File: config.mk
export PLATFORM = asap7
export DESIGN_NAME = max7219_display_scheduler_flat
export DESIGN_NICKNAME = d
export VERILOG_FILES = /design/src/rtl/max7219_display_scheduler_pkg.sv /design/src/rtl/max7219_display_scheduler_if.sv /design/src/rtl/max7219_display_scheduler_spi_word_issuer.sv /design/src/rtl/max7219_display_scheduler.sv /design/src/flat_wrapper.sv
export SDC_FILE = /design/constraint.sdc
export NUM_CORES = 1
export LEC_CHECK = 0
export ABC_AREA = 1
export BUFFER_PORTS_ARGS = -buffer_cell BUFx3_ASAP7_75t_R
export CAP_MARGIN = 30
export CORE_MARGIN = 1
export CORE_UTILIZATION = 52
export CORNER = TC
export CTS_CLUSTER_DIAMETER = 30
export DETAILED_ROUTE_END_ITERATION = 10
export GPL_ROUTABILITY_DRIVEN = 0
export PLACE_DENSITY = 0.78
export SLEW_MARGIN = 20
export SYNTH_ARGS = -nofsm -noshare
export SYNTH_HDL_FRONTEND = slang
export SYNTH_SLANG_ARGS = --single-unit
File: constraint.sdc
# times in ps, capacitances in fF
create_clock -name clk -period 280 [get_ports clk]
set_clock_uncertainty 10 [all_clocks]
set_input_delay 42 -clock clk [delete_from_list [all_inputs] [get_ports clk]]
set_output_delay 42 -clock clk [all_outputs]
set_load 1 [all_outputs]
File: src/rtl/max7219_display_scheduler_pkg.sv
// Shared definitions for the MAX7219 display scheduler: register addresses,
// state encodings and the power-up init word table.
package max7219_display_scheduler_pkg;

  localparam logic [7:0] REG_DECODE    = 8'h09;
  localparam logic [7:0] REG_INTENSITY = 8'h0A;
  localparam logic [7:0] REG_SCANLIM   = 8'h0B;
  localparam logic [7:0] REG_SHUTDOWN  = 8'h0C;
  localparam logic [7:0] REG_TEST      = 8'h0F;

  localparam int unsigned NUM_DIGITS    = 6;
  localparam logic [2:0]  LAST_WORD_IDX = 3'd5;

  typedef enum logic [1:0] {ST_INIT, ST_IDLE, ST_CFG, ST_FRAME} sched_state_t;
  typedef enum logic [1:0] {PH_WAIT_RDY, PH_SEND, PH_GAP} issue_phase_t;

  // Shutdown first so the panel stays dark while it is being configured.
  function automatic logic [15:0] init_word(input logic [2:0] idx,
                                            input logic [3:0] intensity,
                                            input logic [2:0] scan_limit);
    case (idx)
      3'd0:    init_word = {REG_SHUTDOWN, 8'h00};
      3'd1:    init_word = {REG_TEST, 8'h00};
      3'd2:    init_word = {REG_SCANLIM, 5'b00000, scan_limit};
      3'd3:    init_word = {REG_INTENSITY, 4'b0000, intensity};
      3'd4:    init_word = {REG_DECODE, 8'hFF};
      default: init_word = {REG_SHUTDOWN, 8'h01};
    endcase
  endfunction

endpackage

File: src/rtl/max7219_display_scheduler_if.sv
// Handshake bundle between the scheduler (master), the SPI master and the config requester (slave side).
interface max7219_display_scheduler_if;
  logic [15:0] spi_word;
  logic        spi_cs;
  logic        spi_ready;
  logic        spi_sent;
  logic        cfg_req;
  logic [3:0]  cfg_addr;
  logic [7:0]  cfg_data;
  logic        cfg_ack;

  modport master (output spi_word, spi_cs, cfg_ack,
                  input  spi_ready, spi_sent, cfg_req, cfg_addr, cfg_data);
  modport slave  (input  spi_word, spi_cs, cfg_ack,
                  output spi_ready, spi_sent, cfg_req, cfg_addr, cfg_data);
endinterface

File: src/rtl/max7219_display_scheduler_spi_word_issuer.sv
// Pushes one 16-bit word through the SPI master handshake and enforces the
// inter-word idle gap; issue_done pulses when the next word may be presented.
module max7219_display_scheduler_spi_word_issuer
  import max7219_display_scheduler_pkg::*;
#(
  parameter int unsigned GAP_CYCLES = 32
) (
  input  logic        clk,
  input  logic        res,
  input  logic        issue_valid_i,
  input  logic [15:0] issue_word_i,
  output logic        issue_done_o,
  input  logic        spi_ready_i,
  input  logic        spi_sent_i,
  output logic [15:0] spi_word_o,
  output logic        spi_cs_o
);

  // The WAIT_RDY cycle itself is the last high cycle of the gap, so the GAP phase is one shorter.
  localparam bit         HAS_GAP  = (GAP_CYCLES > 1);
  localparam logic [7:0] GAP_LOAD = 8'(GAP_CYCLES - 1);

  issue_phase_t phase_q, phase_d;
  logic [7:0]   gap_cnt_q, gap_cnt_d;
  logic [15:0]  word_q, word_d;
  logic         cs_q, cs_d;

  always_comb begin
    phase_d      = phase_q;
    gap_cnt_d    = gap_cnt_q;
    word_d       = word_q;
    cs_d         = cs_q;
    issue_done_o = 1'b0;
    case (phase_q)
      PH_WAIT_RDY: begin
        if (issue_valid_i && spi_ready_i) begin
          word_d  = issue_word_i;
          cs_d    = 1'b0;
          phase_d = PH_SEND;
        end
      end
      PH_SEND: begin
        if (spi_sent_i) begin
          cs_d = 1'b1;
          if (HAS_GAP) begin
            phase_d   = PH_GAP;
            gap_cnt_d = GAP_LOAD;
          end else begin
            phase_d      = PH_WAIT_RDY;
            issue_done_o = 1'b1;
          end
        end
      end
      PH_GAP: begin
        gap_cnt_d = gap_cnt_q - 8'd1;
        if (gap_cnt_q == 8'd1) begin
          phase_d      = PH_WAIT_RDY;
          issue_done_o = 1'b1;
        end
      end
      default: phase_d = PH_WAIT_RDY;
    endcase
  end

  always_ff @(posedge clk or posedge res) begin
    if (res) begin
      phase_q   <= PH_WAIT_RDY;
      gap_cnt_q <= 8'd0;
      word_q    <= 16'h0000;
      cs_q      <= 1'b1;
    end else begin
      phase_q   <= phase_d;
      gap_cnt_q <= gap_cnt_d;
      word_q    <= word_d;
      cs_q      <= cs_d;
    end
  end

  assign spi_word_o = word_q;
  assign spi_cs_o   = cs_q;

endmodule

File: src/rtl/max7219_display_scheduler.sv
// Arbitrates init, config and per-tick time-frame traffic onto one MAX7219 SPI link.
module max7219_display_scheduler
  import max7219_display_scheduler_pkg::*;
#(
  parameter logic [3:0]  INIT_INTENSITY = 4'h8,
  parameter logic [2:0]  SCAN_LIMIT     = 3'd5,
  parameter logic [5:0]  DP_MASK        = 6'b010100,
  parameter int unsigned GAP_CYCLES     = 32
) (
  input  logic       clk,
  input  logic       res,
  input  logic       frame_tick_i,
  input  logic       frame_ena_i,
  input  logic [3:0] ces_0X_i,
  input  logic [3:0] ces_X0_i,
  input  logic [3:0] sec_0X_i,
  input  logic [2:0] sec_X0_i,
  input  logic [3:0] min_0X_i,
  input  logic [2:0] min_X0_i,
  max7219_display_scheduler_if.master bus,
  output logic       init_done_o,
  output logic       busy_o,
  output logic       frame_drop_o
);

  sched_state_t state_q, state_d;
  logic [2:0]   word_idx_q, word_idx_d;
  logic         frame_pend_q, frame_pend_d;
  logic [15:0]  cfg_word_q, cfg_word_d;
  logic         frame_tick_q, cfg_ack_q, init_done_q, busy_q, frame_drop_q;
  logic [3:0]   digit_in [NUM_DIGITS];
  logic [3:0]   digit_q  [NUM_DIGITS];
  logic         tick_rise, frame_grant, cfg_grant, issue_valid, issue_done;
  logic [15:0]  issue_word, frame_word;

  assign digit_in[0] = ces_0X_i;
  assign digit_in[1] = ces_X0_i;
  assign digit_in[2] = sec_0X_i;
  assign digit_in[3] = {1'b0, sec_X0_i};
  assign digit_in[4] = min_0X_i;
  assign digit_in[5] = {1'b0, min_X0_i};

  assign tick_rise  = frame_tick_i & ~frame_tick_q & frame_ena_i;
  assign frame_word = {8'(word_idx_q) + 8'd1, DP_MASK[word_idx_q], 3'b000, digit_q[word_idx_q]};

  always_comb begin
    state_d      = state_q;
    word_idx_d   = word_idx_q;
    frame_pend_d = frame_pend_q;
    cfg_word_d   = cfg_word_q;
    frame_grant  = 1'b0;
    cfg_grant    = 1'b0;
    issue_valid  = 1'b0;
    issue_word   = 16'h0000;
    if (tick_rise && !frame_pend_q) frame_pend_d = 1'b1;
    case (state_q)
      ST_INIT: begin
        issue_valid = 1'b1;
        issue_word  = init_word(word_idx_q, INIT_INTENSITY, SCAN_LIMIT);
        if (issue_done) begin
          word_idx_d = (word_idx_q == LAST_WORD_IDX) ? 3'd0 : word_idx_q + 3'd1;
          if (word_idx_q == LAST_WORD_IDX) state_d = ST_IDLE;
        end
      end
      ST_IDLE: begin
        // Config wins ties; frames are only started from here, which keeps them atomic.
        if (bus.cfg_req) begin
          cfg_grant  = 1'b1;
          cfg_word_d = {4'b0000, bus.cfg_addr, bus.cfg_data};
          state_d    = ST_CFG;
        end else if (frame_pend_q) begin
          frame_grant  = 1'b1;
          frame_pend_d = 1'b0;
          word_idx_d   = 3'd0;
          state_d      = ST_FRAME;
        end
      end
      ST_CFG: begin
        issue_valid = 1'b1;
        issue_word  = cfg_word_q;
        if (issue_done) state_d = ST_IDLE;
      end
      ST_FRAME: begin
        issue_valid = 1'b1;
        issue_word  = frame_word;
        if (issue_done) begin
          word_idx_d = (word_idx_q == LAST_WORD_IDX) ? 3'd0 : word_idx_q + 3'd1;
          if (word_idx_q == LAST_WORD_IDX) state_d = ST_IDLE;
        end
      end
      default: state_d = ST_INIT;
    endcase
  end

  always_ff @(posedge clk or posedge res) begin
    if (res) begin
      state_q      <= ST_INIT;
      word_idx_q   <= 3'd0;
      frame_pend_q <= 1'b0;
      cfg_word_q   <= 16'h0000;
      frame_tick_q <= 1'b0;
      cfg_ack_q    <= 1'b0;
      init_done_q  <= 1'b0;
      busy_q       <= 1'b0;
      frame_drop_q <= 1'b0;
      for (int i = 0; i < NUM_DIGITS; i++) digit_q[i] <= 4'h0;
    end else begin
      state_q      <= state_d;
      word_idx_q   <= word_idx_d;
      frame_pend_q <= frame_pend_d;
      cfg_word_q   <= cfg_word_d;
      frame_tick_q <= frame_tick_i;
      cfg_ack_q    <= cfg_grant;
      init_done_q  <= init_done_q | (state_q == ST_INIT && issue_done && word_idx_q == LAST_WORD_IDX);
      busy_q       <= (state_d != ST_IDLE);
      frame_drop_q <= tick_rise & frame_pend_q;
      if (frame_grant) begin
        for (int i = 0; i < NUM_DIGITS; i++) digit_q[i] <= digit_in[i];
      end
    end
  end

  max7219_display_scheduler_spi_word_issuer #(
    .GAP_CYCLES (GAP_CYCLES)
  ) u_issuer (
    .clk           (clk),
    .res           (res),
    .issue_valid_i (issue_valid),
    .issue_word_i  (issue_word),
    .issue_done_o  (issue_done),
    .spi_ready_i   (bus.spi_ready),
    .spi_sent_i    (bus.spi_sent),
    .spi_word_o    (bus.spi_word),
    .spi_cs_o      (bus.spi_cs)
  );

  assign bus.cfg_ack   = cfg_ack_q;
  assign init_done_o   = init_done_q;
  assign busy_o        = busy_q;
  assign frame_drop_o  = frame_drop_q;

endmodule

File: src/flat_wrapper.sv
// flat-port wrapper written by rule: the top's interface ports become plain ports
module max7219_display_scheduler_flat import max7219_display_scheduler_pkg::*;
#(
  parameter logic [3:0]  INIT_INTENSITY = 4'h8,
  parameter logic [2:0]  SCAN_LIMIT     = 3'd5,
  parameter logic [5:0]  DP_MASK        = 6'b010100,
  parameter int unsigned GAP_CYCLES     = 32
)
  (clk, res, frame_tick_i, frame_ena_i, ces_0X_i, ces_X0_i, sec_0X_i, sec_X0_i, min_0X_i, min_X0_i, init_done_o, busy_o, frame_drop_o, bus_spi_word, bus_spi_cs, bus_cfg_ack, bus_spi_ready, bus_spi_sent, bus_cfg_req, bus_cfg_addr, bus_cfg_data);
  max7219_display_scheduler_if bus_i ();
  input  logic clk;
  input  logic res;
  input  logic frame_tick_i;
  input  logic frame_ena_i;
  input  logic [3:0] ces_0X_i;
  input  logic [3:0] ces_X0_i;
  input  logic [3:0] sec_0X_i;
  input  logic [2:0] sec_X0_i;
  input  logic [3:0] min_0X_i;
  input  logic [2:0] min_X0_i;
  output logic init_done_o;
  output logic busy_o;
  output logic frame_drop_o;
  output wire logic [$bits(bus_i.spi_word)-1:0] bus_spi_word;
  output wire logic [$bits(bus_i.spi_cs)-1:0] bus_spi_cs;
  output wire logic [$bits(bus_i.cfg_ack)-1:0] bus_cfg_ack;
  input wire logic [$bits(bus_i.spi_ready)-1:0] bus_spi_ready;
  input wire logic [$bits(bus_i.spi_sent)-1:0] bus_spi_sent;
  input wire logic [$bits(bus_i.cfg_req)-1:0] bus_cfg_req;
  input wire logic [$bits(bus_i.cfg_addr)-1:0] bus_cfg_addr;
  input wire logic [$bits(bus_i.cfg_data)-1:0] bus_cfg_data;
  assign bus_spi_word = bus_i.spi_word;
  assign bus_spi_cs = bus_i.spi_cs;
  assign bus_cfg_ack = bus_i.cfg_ack;
  assign bus_i.spi_ready = bus_spi_ready;
  assign bus_i.spi_sent = bus_spi_sent;
  assign bus_i.cfg_req = bus_cfg_req;
  assign bus_i.cfg_addr = bus_cfg_addr;
  assign bus_i.cfg_data = bus_cfg_data;
  max7219_display_scheduler #(.INIT_INTENSITY(INIT_INTENSITY), .SCAN_LIMIT(SCAN_LIMIT), .DP_MASK(DP_MASK), .GAP_CYCLES(GAP_CYCLES)) u_core (.clk(clk), .res(res), .frame_tick_i(frame_tick_i), .frame_ena_i(frame_ena_i), .ces_0X_i(ces_0X_i), .ces_X0_i(ces_X0_i), .sec_0X_i(sec_0X_i), .sec_X0_i(sec_X0_i), .min_0X_i(min_0X_i), .min_X0_i(min_X0_i), .bus(bus_i), .init_done_o(init_done_o), .busy_o(busy_o), .frame_drop_o(frame_drop_o));
endmodule
Yosys cells after proc, flatten, opt, wreduce, memory -nomap -nowiden:

Memory sizes are Yosys's and may differ from the RTL's.
Index checks and enable logic that the tools add are counted.

* flip-flop bits (word level): 72
* ROM bits: 8
* input bits: 41
* logic and storage cells: 106
* memories kept: 1

Memory list
* (no name shown): words 8, bits a word 1, rd ports 1, clocked after memory_dff 0, write ports 0, line max7219_display_scheduler.sv:44 `assign frame_word = {8'(word_idx_q) + 8'd1, DP_MASK[word_idx_q], 3'b000, digit_q[word_idx_q]};`

* $add $sub $neg: 3
* order comparisons: 2
* eq/ne operators: 18
* muxes and demuxes: 38
* bitwise logic cells: 6
* reduce and logical (&&, ||, !) cells: 19

Operator list (number)
* $pmux W11 S5: 1
* $pmux W16 S3: 1
* $mux W2: 8
* $pmux W8 S2: 1
* $mux W1: 15
* $bmux W4 S3: 1
* $mux W3: 4
* $pmux W2 S3: 2
* $eq A8 B1 Y1 const B: 1
* $mux W4: 2
* $mux W8: 1
* $ne A2 B2 Y1 const B: 4
* $sub A8 B1 Y8 const B: 1
* $eq A2 B2 Y1 const B: 3
* $eq A3 B2 Y1 const B: 2
* $eq A3 B3 Y1 const B: 2
* $ne A2 B1 Y1 const B: 3
* $pmux W3 S2: 1
* $reduce_and A2 Y1: 3
* $reduce_and A3 Y1: 2
* $reduce_bool A2 Y1: 3
* $add A3 B1 Y4 const B: 1
* $eq A2 B1 Y1 const B: 2
* $ge A4 B4 Y1 const B: 1
* other kinds (15): 21

Longest topological paths before layout:

Gate-level depths: netlist (run 1).

* depth in word-level cells: 8
* gate-level depth with buffers: 9
* depth with buffers taken out: 7

Cells and area by module:

Synthesis (run 1) repeated with hierarchy kept, for this count alone.

* cells, all modules: 405
* area, all modules: 58.816 sq um

Modules (own cells, without submodules)
* max7219_display_scheduler: times used 1, cells an instance 267, area an instance 38.068 sq um, sequential area each 17.059 sq um
* max7219_display_scheduler_spi_word_issuer: times used 1, cells an instance 138, area an instance 20.747 sq um, sequential area each 10.235 sq um

Worst setup path before layout (run 1):

Ideal clock, no wire load.

* kind: flip-flop to flip-flop
* from: register u_core.state_q[0]
* to: register u_core.digit_q[0] in the netlist's numbering
* arrival time: 226.6 ps
* required time: 251.2 ps
* slack: 24.6 ps
* cell stages (with the launch flop): 8
* period minus slack after synthesis: 255.4 ps
* path through: DFFASRHQNx1 -> INVx4 -> NAND2x2 -> OR3x1 -> BUFx6f -> INVx4 -> BUFx3 -> AO21x2

* cells in the longest elaborated chain, start to end: 2

Ends and longest elaborated chain
* from (decl): line max7219_display_scheduler.sv:26 `sched_state_t state_q, state_d;`
* from (signal assigned): line max7219_display_scheduler.sv:108 `state_q <= state_d;`
* $eq A2 B1 Y1: line max7219_display_scheduler.sv:56 `case (state_q)`
* $mux W1: line max7219_display_scheduler.sv:56
* to (decl): line max7219_display_scheduler.sv:32 `logic [3:0] digit_q [NUM_DIGITS];`

No other way between the ends.
A chain may end at the register's enable or synchronous reset.

Final worst setup path (run 1):

* from: register u_core.state_q[0]
* to: register u_core.u_issuer.word_q[10], in the netlist u_core.u_issuer.spi_word_o[10]

* cells in the longest elaborated chain, start to end: 5
* elaborated cells between the ends (all ways): 8
* classes of those cells: eq/ne (2); mux (2); reduce/logical (4)

Ends and longest elaborated chain
* $eq A2 B2 Y1 / $logic_not A2 Y1 (equally long branches): line max7219_display_scheduler.sv:56
* $reduce_or A3 Y1 (no source line)
* $mux W1: line max7219_display_scheduler.sv:56
* $logic_and A1 B1 Y1: line max7219_display_scheduler_spi_word_issuer.sv:36 `if (issue_valid_i && spi_ready_i) begin`
* $reduce_and A2 Y1 (no source line)
* to (signal assigned): line max7219_display_scheduler_spi_word_issuer.sv:74 `word_q <= word_d;`
* to (decl): line max7219_display_scheduler_spi_word_issuer.sv:25 `logic [15:0] word_q, word_d;`

Several ways; a longest one is shown, not always the timed one.

==> results.ini, run 1 <==
[pwr]
leakage_nw = 53.7
pwr-share-seq_pct = 41.6
p_clk_share_pct = 25.0
power.density_mw_per_mm2 = 11300
p_int_mw = 0.533
p_sw_share_pct = 33.3
combPwrFrac_pct = 33.5
power_mw = 0.799
switching_power_mw = 0.266
ir_drop_v = 0.00523

[finish]
area.growth.synth_to_final_pct = 30.5
layout_commonest_cell = BUFx2
final_cells = 662
regArea_um2 = 25.8
multi_input_area_um2 = 23.3
mostFrequentLayoutCells = BUFx2 (85), BUFx3 (69), DFFASRHQNx1 (68), TIEHIx1 (68), INVx1 (50)
antenna_cells = 0
final_area_um2 = 71.0
layout.nets = 624
nFillCells = 527
drive_above_1_share_pct = 41.0

[clocking]
clock_sinks = 68
cts_resized = 0
clk-insertion-delay-late_ps = 64
cts.clk_slew.worst_paths_ps = 34
cts_made_buffers = 9
clockRootBuffer = BUFx2
clock_path_buffers = 2
cts_max_level = 3
cts_tree = built

[critical_path]
crit_type = reg2reg
cp_data_arrival_time_ps = 305
cp-end-kind = flip-flop
cp_max_fo = 11
cp.required_ps = 316
startpoint_type = flip-flop

[grt]
grt_max_degree = 48
grt_pass1_wl_um = 1740
grt_overflow = 0
track_usage_pct = 8.92
grt_pass1_vias = 3847

[route]
drc = 0
vias_per_cell = 5.87
postRouteAntennaNets = 0
wire_per_inst_um = 1.51
drt_iter0_drc = 83
vias = 3886
wirelength_um = 997
first_pass_iters = 3

[logic_synthesis]
ys_types = 34
netlist_instances = 373
ys_seq_area_share_pct = 47.4
synth.avg_cell_area_um2 = 0.146
syn_area_um2 = 54.4
async_reset_ff_share_pct = 100
synth_ff_type = DFFASRHQNx1
yosysWarningCount = 1
yosys_register_bits = 68

[sta]
maxSlewViolCount = 0
setup_tns_ps = 0
rsz0062_at_grt = false
setup_viol = 0
period_share_pct = 96.1
period_needed_ps = 269
timing.slew.headroom_pct = 69.3
setup_ws_ps = 11.0
clock.fmax_mhz = 3720
tightest_slew_ps = 98.2
hold_viol_final = 0

[die]
fp.dieH_um = 12.2
die_width_um = 12.2
rows = 37
dieArea_um2 = 149
initial_utilization_pct = 53.6
core-area_um2 = 101
io_pins = 62

[placed_design]
pre_cts_slack_ps = 2.36
dp_hpwl_um = 724
dpl_cell_area_um2 = 63.6
port_buffers = 57
placed_cells = 569

[run_status]
status = completed

[min_path]
holdCritPathClass = in2reg

[run]
drv_cap = 0

==> critical path: stages (launching register included) <==
cell,delay (ps)
DFFASRHQNx1,78
BUFx3,33
OA21x2,29
NAND2x2,23
BUFx3,37
AO21x1,21
OA21x2,20
==> what timing repair did <==
item / CTS / global route
hold buffers: 73 / 3
endpoints found under the hold margin: 59 / 3
endpoints found under the setup margin: 1 / 0
setup buffers: 1 / 0
==> cells in the mapped netlist, types with 2 or more instances <==
cell type | count | area share [%]
AND2x2 | 25 | 4.0
AND3x1 | 5 | 0.80
AO21x1 | 30 | 4.8
AO21x2 | 17 | 3.2
AOI211x1 | 3 | 0.97
AOI21x1 | 11 | 2.4
AOI22x1 | 14 | 3.8
BUFx12f | 3 | 1.4
BUFx2 | 4 | 0.54
BUFx3 | 6 | 0.97
BUFx6f | 4 | 1.1
DFFASRHQNx1 | 68 | 47
INVx1 | 51 | 4.1
INVx2 | 4 | 0.43
INVx3 | 2 | 0.27
INVx4 | 3 | 0.48
NAND2x1 | 23 | 3.7
NAND2x2 | 7 | 1.9
NOR2x1 | 41 | 6.6
NOR2x2 | 6 | 1.6
NOR3x1 | 2 | 0.59
OA21x2 | 9 | 1.7
OAI21x1 | 12 | 2.6
OAI22x1 | 3 | 0.80
OR3x1 | 11 | 1.8
==> metrics by stage <==
step           hold WS, ps  util (%)
2_1_floorplan         21.6         -
3_3_place_gp          36.9      62.7
3_5_place_dp          37.1      62.7
4_1_cts              0.209      69.8
5_1_grt               7.77      70.0
6_report              13.6      70.0
==> power groups by stage <==
stage / logic (mW) / registers (mW) / clock network [mW]
final: 0.268 / 0.332 / 0.199
after global routing: 0.284 / 0.336 / 0.212
after CTS: 0.268 / 0.333 / 0.202
after detailed placement: 0.251 / 0.341 / 0
after global placement: 0.248 / 0.340 / 0
after floorplan: 0.197 / 0.335 / 0
==> sequential cells by signal (all words and copies together) (netlist names), 2 cells and up <==
| name | count |
|---|---|
| u_core.u_issuer.spi_word_o | 12 |
| u_core.u_issuer.gap_cnt_q | 8 |
| u_core.cfg_word_q | 12 |
| u_core.digit_q | 22 |
| u_core.state_q | 2 |
| u_core.word_idx_q | 3 |
| u_core.u_issuer.phase_q | 2 |
==> final cells by class <==
cell class,count,area share (%)
clock inverter,2,0.205
tap,74,3.04
multi-input combinational,225,32.9
clock buffer,14,2.24
timing repair buffer,147,16.8
inverter,60,4.07
sequential,68,36.3
tie,72,4.44
==> cells by family (layout without fill, tap and decap cells) <==
| kind of cell | after synthesis | after routing | share of synthesized area (%) |
|---|---|---|---|
| simple gates | 124 | 124 | 22.2 |
| compound gates | 100 | 100 | 20.4 |
| buf+inv | 78 | 223 | 9.52 |
| flops | 68 | 68 | 47.4 |
| other cells | 2 | 72 | 0.161 |
| xor+xnor | 1 | 1 | 0.295 |
==> path summary, 6_finish.rpt <==
check,start,to,slack [ps],depth (start not counted)
worst max register to register,u_core.state_q[0],u_core.u_issuer.spi_word_o[10],11,6
max in group asynchronous,res,u_core.u_issuer.spi_word_o[2],142,5
min in group asynchronous,res,u_core.digit_q[5],14,4
worst max-delay path,u_core.state_q[0],u_core.u_issuer.spi_word_o[10],11,6
worst min-delay path,frame_ena_i,u_core.frame_drop_o,14,4
worst min register to register,u_core.init_done_o,u_core.init_done_o,45,1
==> layer usage <==
layer	routed length, um	global-route usage (%)	up-vias
M1	-	-	1530
M2	360	19.8	2090
M3	502	18.0	219
M4	93	2.59	47
M5	40	3.43	0
M6	0	0	0
M7	0	0	-
Power figures use the tool's default switching activity.
==> run 2, diff against run 1 <==
--- a/config.mk
+++ b/config.mk
@@ -9,12 +9,11 @@
 export BUFFER_PORTS_ARGS = -buffer_cell BUFx3_ASAP7_75t_R
 export CAP_MARGIN = 30
 export CORE_MARGIN = 1
-export CORE_UTILIZATION = 52
+export CORE_UTILIZATION = 39
 export CORNER = TC
 export CTS_CLUSTER_DIAMETER = 30
 export DETAILED_ROUTE_END_ITERATION = 10
 export GPL_ROUTABILITY_DRIVEN = 0
-export PLACE_DENSITY = 0.78
 export SLEW_MARGIN = 20
 export SYNTH_ARGS = -nofsm -noshare
 export SYNTH_HDL_FRONTEND = slang
==> results.ini, run 2 (synthesis results as in run 1) <==
[critical_path]
cp_max_fo = 9  ; -2
cp-end-kind = flip-flop
r2r_start = u_core.state_q[1]
endpoint = u_core.word_idx_q[0]
crit_path_start = u_core.state_q[1]
cp.required_ps = 315  ; -2 ps
worst_path_most_repeated_cell = OAI21x1
cp_slowest_cell = DFFASRHQNx1
crit_chain = BUFx3, NAND2x2, INVx2, NOR2x1, OAI21x1, NAND2x1, OAI21x1
crit_buf_inv = 2  ; unchanged
cp_num_cells = 7  ; +1
critPathMaxStageDelay_ps = 78  ; about the same
crit_type = reg2reg
cp_top_family = flip-flops
worst-r2r-cell-count = 7  ; +1
startpoint_type = flip-flop
timing.rr.end = u_core.word_idx_q[0]
reg2reg_slack_ps = 10  ; about the same
cp_data_arrival_time_ps = 304  ; about the same

[clocking]
cts_resized = 0  ; unchanged
clockRootBuffer = BUFx4
clock_path_buffers = 2  ; unchanged
cts_made_buffers = 9  ; unchanged
clk-insertion-delay-late_ps = 63  ; about the same
cts.clk_slew.worst_paths_ps = 21  ; -13 ps
clock_sinks = 68  ; unchanged
cts_max_level = 3  ; unchanged
cts_tree = built

[sta]
rsz0062_at_grt = false
clock.fmax_mhz = 3710  ; -0.26%
period_share_pct = 96.3  ; +0.25 points
period_needed_ps = 270  ; +0.714 ps
setup_viol = 0  ; unchanged
hold_viol_final = 0  ; unchanged
timing.slew.headroom_pct = 67.7  ; -1.6 points
setup_tns_ps = 0  ; unchanged
setup_ws_ps = 10.3  ; -0.714 ps
tightest_slew_ps = 103  ; +5.04 ps
maxSlewViolCount = 0  ; unchanged

[finish]
top_register = u_core.digit_q
layout.nets = 607  ; -2.7%
largest_reg_flops = 22  ; unchanged
final_cells = 656  ; -0.91%
mostFrequentLayoutCells = BUFx3 (72), DFFASRHQNx1 (68), TIEHIx1 (68)
area.growth.synth_to_final_pct = 29.1
regArea_um2 = 25.8  ; unchanged
nFillCells = 728  ; +38%
multi_input_area_um2 = 23.3  ; unchanged
fin_util_pct = 51.4  ; -19 points
final_area_um2 = 70.2  ; -1.1%
drive_above_1_share_pct = 39.1  ; -1.9 points
layout_commonest_cell = BUFx3
antenna_cells = 0  ; unchanged

[route]
wirelength_um = 1010  ; +1.5%
wire_per_inst_um = 1.54  ; +2.4%
wl_m2_um = 418  ; +16%
first_pass_iters = 2  ; -1
postRouteAntennaNets = 0  ; unchanged
drt_iter0_drc = 33  ; -60%
drc = 0  ; unchanged
wl_m4_um = 65  ; -30%
vias = 3748  ; -3.6%
route.m3.wl_um = 473  ; -5.8%
vias_per_cell = 5.71  ; -2.7%

[die]
die_width_um = 13.8  ; +13%
dieArea_um2 = 191  ; +28%
rows = 43  ; +16%
fp.dieH_um = 13.8  ; +13%
initial_utilization_pct = 39.8  ; -14 points
io_pins = 62  ; unchanged
core-area_um2 = 137  ; +35%

[placed_design]
dp_hpwl_um = 775  ; +6.9%
placed_cells = 585  ; +2.8%
pre_cts_slack_ps = 4.25  ; +1.88 ps
dpl_cell_area_um2 = 64.3  ; +1.1%
port_buffers = 57  ; unchanged

[grt]
grt_pass1_vias = 3574  ; -7.1%
track_usage_pct = 6.84  ; -2.1 points
grt_pass1_wl_um = 1650  ; -4.8%
grt_max_degree = 39  ; -19%
grt_overflow = 0  ; unchanged

[min_path]
holdCritPathClass = in2reg

[pwr]
leakage_nw = 53.0  ; -1.3%
power.density_mw_per_mm2 = 11600  ; +2.8%
ir_drop_v = 0.00346  ; -34%

[run]
drv_cap = 0  ; unchanged

[run_status]
status = completed

==> run 2: changes by cell type in the layout (fill, tap and decap cells not counted), sizes merged <==
cell	change
BUF	-16
INV	-2
==> run 2: through the flow <==
step / hold WS [ps] / power (mW)
5_1_grt: 0.0921 / 0.847
2_1_floorplan: 21.6 / 0.533
3_5_place_dp: 37.0 / 0.596
6_report: 4.71 / 0.813
4_1_cts: 0.0612 / 0.815
3_3_place_gp: 37.0 / 0.593
==> run 2: area by class of cell <==
type,count,share of cell area [%]
tap,86,3.57
timing repair buffer,130,15.3
multi-input combinational,225,33.2
tie,72,4.49
inverter,60,4.11
clock buffer,15,2.60
sequential,68,36.7
==> run 2: per-layer routing <==
| layer | share of wire [%] | GRT usage, % |
|---|---|---|
| M2 | 41 | 15.4 |
| M6 | 0 | 0 |
| M5 | 5.4 | 3.38 |
| M7 | 0 | 0 |
| M3 | 47 | 12.5 |
| M4 | 6.4 | 2.66 |
==> run 2: worst min-delay path by stage <==
stage                            to       startpoint  depth (start not counted)
2_1_floorplan   u_core.frame_tick_q     frame_tick_i                          0
3_3_place_gp    u_core.frame_tick_q     frame_tick_i                          1
3_5_place_dp    u_core.frame_tick_q     frame_tick_i                          1
4_1_cts           u_core.digit_q[0]              res                          3
5_1_grt           u_core.digit_q[6]      min_0X_i[2]                          3
6_report       u_core.cfg_word_q[3]  bus_cfg_data[3]                          3
==> run 2: worst reg2reg max path, stage delays in order, from the launching register on <==
cell         delay [ps]
DFFASRHQNx1          78
BUFx3                41
NAND2x2              19
INVx2                22
NOR2x1               17
OAI21x1              35
NAND2x1              19
OAI21x1              11
==> run 2: power breakdown <==
group	switching (mW)	internal, mW	leakage, nW
Clock	0.0951	0.118	2.30
Combinational	0.132	0.136	38.8
Sequential	0.0355	0.296	11.9
Total	0.262	0.551	53.0
==> run 2: repair_timing <==
item                       CTS  global route
setup buffers                0             0
hold buffers                39            17
hold endpoints to repair    54            20
setup endpoints to repair    0             2
